File: config.mk
export PLATFORM = ihp-sg13g2
export DESIGN_NAME = shift_result_stage
export DESIGN_NICKNAME = d
export VERILOG_FILES = /design/src/rtl/shift_result_stage.sv
export SDC_FILE = /design/constraint.sdc
export NUM_CORES = 1
export LEC_CHECK = 0
export BUFFER_PORTS_ARGS = -buffer_cell sg13g2_buf_1
export CAP_MARGIN = 30
export CORE_UTILIZATION = 57
export DETAILED_ROUTE_END_ITERATION = 8
export GPL_TIMING_DRIVEN = 1
export MAX_ROUTING_LAYER = Metal4
export PLACE_DENSITY = 0.88
export SYNTH_ARGS = -nofsm -noshare
export SYNTH_HDL_FRONTEND = slang
export SYNTH_SLANG_ARGS = --single-unit
File: constraint.sdc
create_clock -name clk -period 1.8 [get_ports clk]
set_input_delay 0.18 -clock clk [delete_from_list [all_inputs] [get_ports clk]]
set_output_delay 0.18 -clock clk [all_outputs]
set_load 0.01 [all_outputs]
File: src/rtl/shift_result_stage.sv
// Two-entry result FIFO behind an 8-bit left shifter.
// Flags are derived at push time; the head entry drives the outputs.
module shift_result_stage (
    input  logic       clk,
    input  logic       rst_n,
    input  logic       in_valid,
    output logic       in_ready,
    input  logic [7:0] x,
    input  logic [2:0] amt,
    input  logic [7:0] y,
    output logic       out_valid,
    input  logic       out_ready,
    output logic [7:0] r,
    output logic       zf,
    output logic       nf,
    output logic       cf,
    output logic       vf,
    output logic [1:0] count
);

    logic [11:0] r_mem [2];
    logic        r_wptr;
    logic        r_rptr;
    logic [1:0]  r_count;

    logic        w_push;
    logic        w_pop;
    logic [7:0]  w_lost;
    logic [7:0]  w_last;
    logic        w_zf;
    logic        w_nf;
    logic        w_cf;
    logic        w_vf;

    // Bits x[7:8-amt] leave the register; the last one out is x[8-amt].
    assign w_lost = x & ~(8'hFF >> amt);
    assign w_last = 8'h01 << (4'd8 - {1'b0, amt});

    assign w_zf = (y == 8'h00);
    assign w_nf = y[7];
    assign w_cf = |(x & w_last);
    assign w_vf = |w_lost;

    assign in_ready  = (r_count != 2'd2);
    assign out_valid = (r_count != 2'd0);

    assign w_push = in_valid && in_ready;
    assign w_pop  = out_valid && out_ready;

    assign {r, zf, nf, cf, vf} = r_mem[r_rptr];
    assign count = r_count;

    always_ff @(posedge clk or negedge rst_n) begin
        if (!rst_n) begin
            r_mem[0] <= '0;
            r_mem[1] <= '0;
            r_wptr   <= 1'b0;
            r_rptr   <= 1'b0;
            r_count  <= 2'd0;
        end else begin
            if (w_push) begin
                r_mem[r_wptr] <= {y, w_zf, w_nf, w_cf, w_vf};
                r_wptr        <= ~r_wptr;
            end
            if (w_pop) begin
                r_rptr <= ~r_rptr;
            end
            case ({w_push, w_pop})
                2'b10:   r_count <= r_count + 2'd1;
                2'b01:   r_count <= r_count - 2'd1;
                default: r_count <= r_count;
            endcase
        end
    end

endmodule

==> results of run 1 <==
area by class of cell:
cell class | instances | area share (%)
Clock buffer | 5 | 1.703
Clock inverter | 2 | 0.4087
Inverter | 2 | 0.4087
Multi-Input combinational cell | 71 | 37.33
Sequential cell | 26 | 47.82
Timing Repair Buffer | 45 | 12.33
stage by stage:
| step | setup WS [ns] | total power (W) | hold WS, ns |
|---|---|---|---|
| 2_1_floorplan | 0.8990 | 0.001724 | 0.2613 |
| 5_1_grt | 0.3869 | 0.002134 | 0.1841 |
| 4_1_cts | 0.4990 | 0.002057 | 0.1919 |
| 3_5_place_dp | 0.5433 | 0.001889 | 0.2786 |
| 6_report | 0.5011 | 0.002036 | 0.1921 |
| 3_3_place_gp | 0.5835 | 0.001846 | 0.2729 |
how the worst max path moves through the flow:
stage	startpoint	end	slack (ns)	depth (start not counted)
final	count[0]	r_mem[7]	0.50	4
after global routing	count[0]	r_mem[5]	0.39	4
after CTS	count[0]	r_mem[7]	0.50	4
after detailed placement	count[0]	r_mem[7]	0.54	4
after global placement	count[0]	r_mem[6]	0.58	4
after floorplan	r_rptr	r[7]	0.90	3
power by group through the flow:
stage,registers (W),logic (W),clock network [W]
6_report,0.00124,0.000629,0.000170
3_3_place_gp,0.00123,0.000612,0
4_1_cts,0.00124,0.000644,0.000173
5_1_grt,0.00126,0.000686,0.000192
2_1_floorplan,0.00121,0.000516,0
3_5_place_dp,0.00125,0.000636,0
routing by layer:
metal   up-vias  part of all wire [%]  global-route usage [%]
Metal3       23                    38                   8.101
Metal1      488                     -                       -
Metal5        -                     0                       -
Metal4        0                   2.9                       0
Metal2      434                    59                   18.27
kinds of logic after synthesis:
family	Yosys count	synth area share, %
buffers and inverters	9	6.925
xor gates and xnor gates	2	1.191
AOI/OAI and AO/OA	13	5.138
DFF	26	52.27
and+or+nand+nor	23	8.935
muxes	33	25.54
flip-flops by register name, indices dropped and copies added, names as in the netlist:
| name | count |
|---|---|
| count | 2 |
| r_mem | 22 |
| r_rptr | 1 |
| r_wptr | 1 |
cells in the mapped netlist:
cell type and n:
mux4_1 1, and4_1 1, a21o_1 2, buf_1 2
buf_16 2, nand3_1 3, mux2_1 30, or2_2 1
nand3b_1 1, nand2_1 7, nand2b_1 3, mux2_2 2
nand2b_2 1, o21ai_1 7, nor4_1 3, inv_1 2
a21oi_1 4, buf_8 1, dfrbpq_1 26, xnor2_1 2
and2_1 1, nor3_1 1, buf_4 2, nor2b_1 1
==> results.sh, run 1 <==
export IMPL_switchingPower_w=0.0004860
export IMPL_ctsHoldBuffers=0
export IMPL_antenna_found_initial=0
export IMPL_fillerInstances=185
export IMPL_syn_cell_area_um2=2437
export IMPL_yosys_area_top_type="dfrbpq_1"
export IMPL_crit_fanout=7
export IMPL_wl_per_cell_um=28.66
export IMPL_cts_inserted_buffers=5
export IMPL_wl_metal3_um=1639
export IMPL_drc=0
export IMPL_multiInputGateArea_um2=994.3
export IMPL_cts_max_level=2
export IMPL_drv_cap=0
export IMPL_die_h_um=100.4
export IMPL_synth_seq_cells=26
export IMPL_p_leak_nw=93.97
export IMPL_fin_worst_skew_ns=0.007694
export IMPL_final_util_pct=67.96
export IMPL_io_pins=39
export IMPL_rr_startpoint="count[0]"
export IMPL_drv_slew=0
export IMPL_globalplace_congestion=0.7229
export IMPL_final_cell_mix="buf_1 (44), mux2_1 (30), dfrbpq_1 (26), nand2_1 (7), o21ai_1 (7)"
export IMPL_min_delay_path_class="primary input to register"
export IMPL_synthCells=106
export IMPL_cts_tree="done"
export IMPL_period_share_pct=72.16
export IMPL_dp_cells=144
export IMPL_grt_max_degree=9
export IMPL_required_ns=1.88
export IMPL_hold_viol=0
export IMPL_pwr_density_cell_nw_per_um2=764.5
export IMPL_rsz0062_at_grt="no"
export IMPL_vias=945
export IMPL_die_w_um=100.4
export IMPL_min_path_cells=2
export IMPL_initial_core_util_pct=62.18
export IMPL_worstPathCellList="nand2b_2, nand3_1, buf_1, mux2_1"
export IMPL_synth_cell_type_count=24
export IMPL_rows=16
export IMPL_r2r_end="r_mem[7]"
export IMPL_drt_antenna_violating_nets=0
export IMPL_critPathBufInv=1
export IMPL_peakVddDrop_v=0.005557
export IMPL_critPathKind="register to register"
export IMPL_seq_power_share_pct=60.8
export IMPL_crit_family="simple AND/OR/NAND/NOR gates"
export IMPL_clkLatencyLatePin_ns=0.20
export IMPL_ff2ff_setup_slack_ns=0.50
export IMPL_seq_area_frac_synth_pct=52.27
export IMPL_layout_commonest_cell="buf_1"
export IMPL_slew_headroom_pct=83.56
export IMPL_max_freq_ghz=0.7699
export IMPL_path_clk_slew_ns=0.07
export IMPL_first_pass_iters=4
export IMPL_die_area_um2=10080
export IMPL_min_delay_start="y[5]"
export IMPL_wl_metal4_um=127
export IMPL_slowest_stage="nand3_1"
export IMPL_syn_to_final_growth_pct=9.308
export IMPL_drive_gt1_share_pct=6.623
export IMPL_n_tap_cell=0
export IMPL_n_antenna_cell=0
export IMPL_grt_pass1_wl_um=6616
export IMPL_cts_path_max_buffers=2
export IMPL_port_buffers=37
export IMPL_clkPwrFrac_pct=8.3
export IMPL_layout_cells_non_filler=151
export IMPL_clock_sinks=26
export IMPL_dp_hpwl_um=3530
export IMPL_max_stage_delay_ns=0.36
export IMPL_finalInstanceArea_um2=2664
export IMPL_grt_ovfl_total=0
export IMPL_track_usage_pct=8.723
export IMPL_intPower_w=0.001550
export IMPL_drv_fanout=0
export IMPL_outcome="complete, no violations"
export IMPL_cts_root_buf="buf_2"
export IMPL_cts_resized=0
export IMPL_synthTopCellsByArea="dfrbpq_1 (52%), mux2_1 (22%), buf_16 (3.7%)"
export IMPL_metal2_length_um=2561
export IMPL_finalSetupTns_ns=0
export IMPL_ys_warn_count=1
export IMPL_num_nets_final=174
export IMPL_switching_share_pct=23.87
export IMPL_syn_area_per_cell_um2=22.99
export IMPL_reg2reg_depth=4
export IMPL_end_kind="register"
export IMPL_tightest_slew_ns=0.4122
export IMPL_drtIter0Drc=81
export IMPL_hold_end="r_mem[9]"
export IMPL_core_area_um2=3919
export IMPL_grt_pass1_vias=988
export IMPL_setup_viol=0
export IMPL_regArea_um2=1274
export IMPL_cp_start_kind="register"
export IMPL_cp_arrival_ns=1.38
export IMPL_viasPerCell=6.258
export IMPL_drt_wl_total_um=4328
export IMPL_p_comb_share_pct=30.9
export IMPL_yosysTopAreaCellShare_pct=52.27
export IMPL_fin_crit_ns=1.299
export IMPL_syn_nets=129
export IMPL_place_area_um2=2607
export IMPL_cts_setup_buffers=0
Power figures use the tool's default switching activity.
==> inputs of run 2 (changes only) <==
Settings changed: CORE_UTILIZATION 57 to 53, PLACE_DENSITY 0.88 to 0.83.
Clock period 1.8 ns to 1.3 ns, I/O delays scaled along.
==> run 2 against run 1 <==
  * Combinational power grew 36%
  * First-iteration DRC count shrank 35%
  * Largest power group unchanged
  * Clock power up 41%
  * Final cell count increased by 0.66%
  * Count of clock-buffer cells in the layout did not move
  * Sequential share of layout area shrank 0.13 points
  * Largest cell class unchanged
  * Critical path depth is 1 lower
  * Die area rose by 4.9%
  * Critical path type is now register to primary output
  * Sequential power up 36%
==> results.sh, run 2 (synthesis results as in run 1) <==
export IMPL_dp_hpwl_um=3292
export IMPL_final_util_pct=61.85
export IMPL_drc=0
export IMPL_cts_root_buf="buf_2"
export IMPL_clock_sinks=26
export IMPL_drive_gt1_share_pct=6.579
export IMPL_r2r_end="r_mem[16]"
export IMPL_cts_max_level=2
export IMPL_slew_headroom_pct=91.07
export IMPL_setup_viol=0
export IMPL_viasPerCell=5.993
export IMPL_largest_reg_flops=22
export IMPL_clkLatencyLatePin_ns=0.20
export IMPL_n_antenna_cell=0
export IMPL_cts_tree="done"
export IMPL_required_ns=1.17
export IMPL_hold_end="r_mem[22]"
export IMPL_fin_worst_skew_ns=0.009659
export IMPL_cts_resized=0
export IMPL_ff2ff_setup_slack_ns=0.27
export IMPL_grt_pass1_vias=1014
export IMPL_vias=911
export IMPL_die_w_um=102.8
export IMPL_p_leak_nw=113.9
export IMPL_fillerInstances=231
export IMPL_min_path_cells=2
export IMPL_drt_wl_total_um=3951
export IMPL_antenna_found_initial=0
export IMPL_grt_max_degree=9
export IMPL_rsz0062_at_grt="no"
export IMPL_reg2reg_depth=4
export IMPL_cts_setup_buffers=0
export IMPL_final_cell_mix="buf_1 (45), mux2_1 (30), dfrbpq_1 (26), nand2_1 (7), o21ai_1 (7)"
export IMPL_critPathKind="register to primary output"
export IMPL_initial_core_util_pct=56.43
export IMPL_drtIter0Drc=53
export IMPL_layout_cells_non_filler=152
export IMPL_n_tap_cell=0
export IMPL_min_delay_start="y[6]"
export IMPL_top_register="r_mem"
export IMPL_drv_fanout=0
export IMPL_end_kind="primary output"
export IMPL_finalSetupTns_ns=0
export IMPL_globalplace_congestion=0.6523
export IMPL_period_share_pct=84.65
export IMPL_drt_antenna_violating_nets=0
export IMPL_syn_to_final_growth_pct=9.606
export IMPL_io_pins=39
export IMPL_grt_pass1_wl_um=6494
export IMPL_startpoint="r_rptr"
export IMPL_fin_crit_ns=1.101
export IMPL_cp_arrival_ns=0.97
export IMPL_peakVddDrop_v=0.005636
export IMPL_grt_ovfl_total=0
export IMPL_cts_inserted_buffers=5
export IMPL_max_freq_ghz=0.9087
export IMPL_cts_path_max_buffers=2
export IMPL_cp_start_kind="register"
export IMPL_wl_per_cell_um=25.99
export IMPL_layout_commonest_cell="buf_1"
export IMPL_die_area_um2=10570
export IMPL_die_h_um=102.8
export IMPL_track_usage_pct=7.802
export IMPL_ctsHoldBuffers=0
export IMPL_hold_viol=0
export IMPL_dp_cells=145
export IMPL_num_nets_final=175
export IMPL_rows=17
export IMPL_drv_cap=0
export IMPL_outcome="complete, no violations"
export IMPL_first_pass_iters=4
export IMPL_pwr_density_cell_nw_per_um2=1044
export IMPL_path_clk_slew_ns=0.08
export IMPL_holdWs_ns=0.1401
export IMPL_tightest_slew_ns=0.2239
export IMPL_port_buffers=37
export IMPL_core_area_um2=4318
export IMPL_crit_fanout=8
export IMPL_drv_slew=0
export IMPL_min_delay_path_class="primary input to register"
export IMPL_rr_startpoint="count[0]"
## run 2: changes by cell type in the layout (fill, tap and decap cells not counted), sizes merged
cell  change
buf       +1
## run 2: layer usage
metal,wire [um],track usage (%)
Metal5,0,-
Metal3,1656,7.879
Metal2,2226,15.50
Metal4,68,0
## run 2: per-stage QoR
step / setup WS [ns] / cell area (um^2) / total power, W
5_1_grt: 0.1085 / 2671 / 0.002947
3_3_place_gp: 0.3402 / 2615 / 0.002559
4_1_cts: 0.1814 / 2671 / 0.002823
2_1_floorplan: 0.4015 / 2437 / 0.002387
6_report: 0.1995 / 2671 / 0.002789
3_5_place_dp: 0.2810 / 2615 / 0.002597
## run 2: layout make-up
cell class	instances	area, um^2	share of cell area (%)
inverters	2	10.89	0.4076
flip-flops and latches	26	1274	47.69
clock buffers	5	45.36	1.698
multi-input cells	71	994.3	37.23
clock inverters	2	10.89	0.4076
repair buffers	46	335.7	12.57
## run 2: critical path, stage by stage, from the launching register on
cell and delay (ns):
dfrbpq_1 0.28, buf_2 0.20, mux2_1 0.20, buf_1 0.09
## run 2: worst max path at each step
stage / endpoint / slack, ns
finish: r[7] / 0.20
floorplan: r_mem[1] / 0.40
CTS: nf / 0.18
detailed placement: r_mem[16] / 0.28
global placement: r_mem[16] / 0.34
global route: nf / 0.11
## run 2: power breakdown
part	total, W	internal, W	switching [W]
clock network	0.000240	0.0000821	0.000158
logic	0.000855	0.000510	0.000345
registers	0.00169	0.00156	0.000137
total	0.00279	0.00215	0.000641
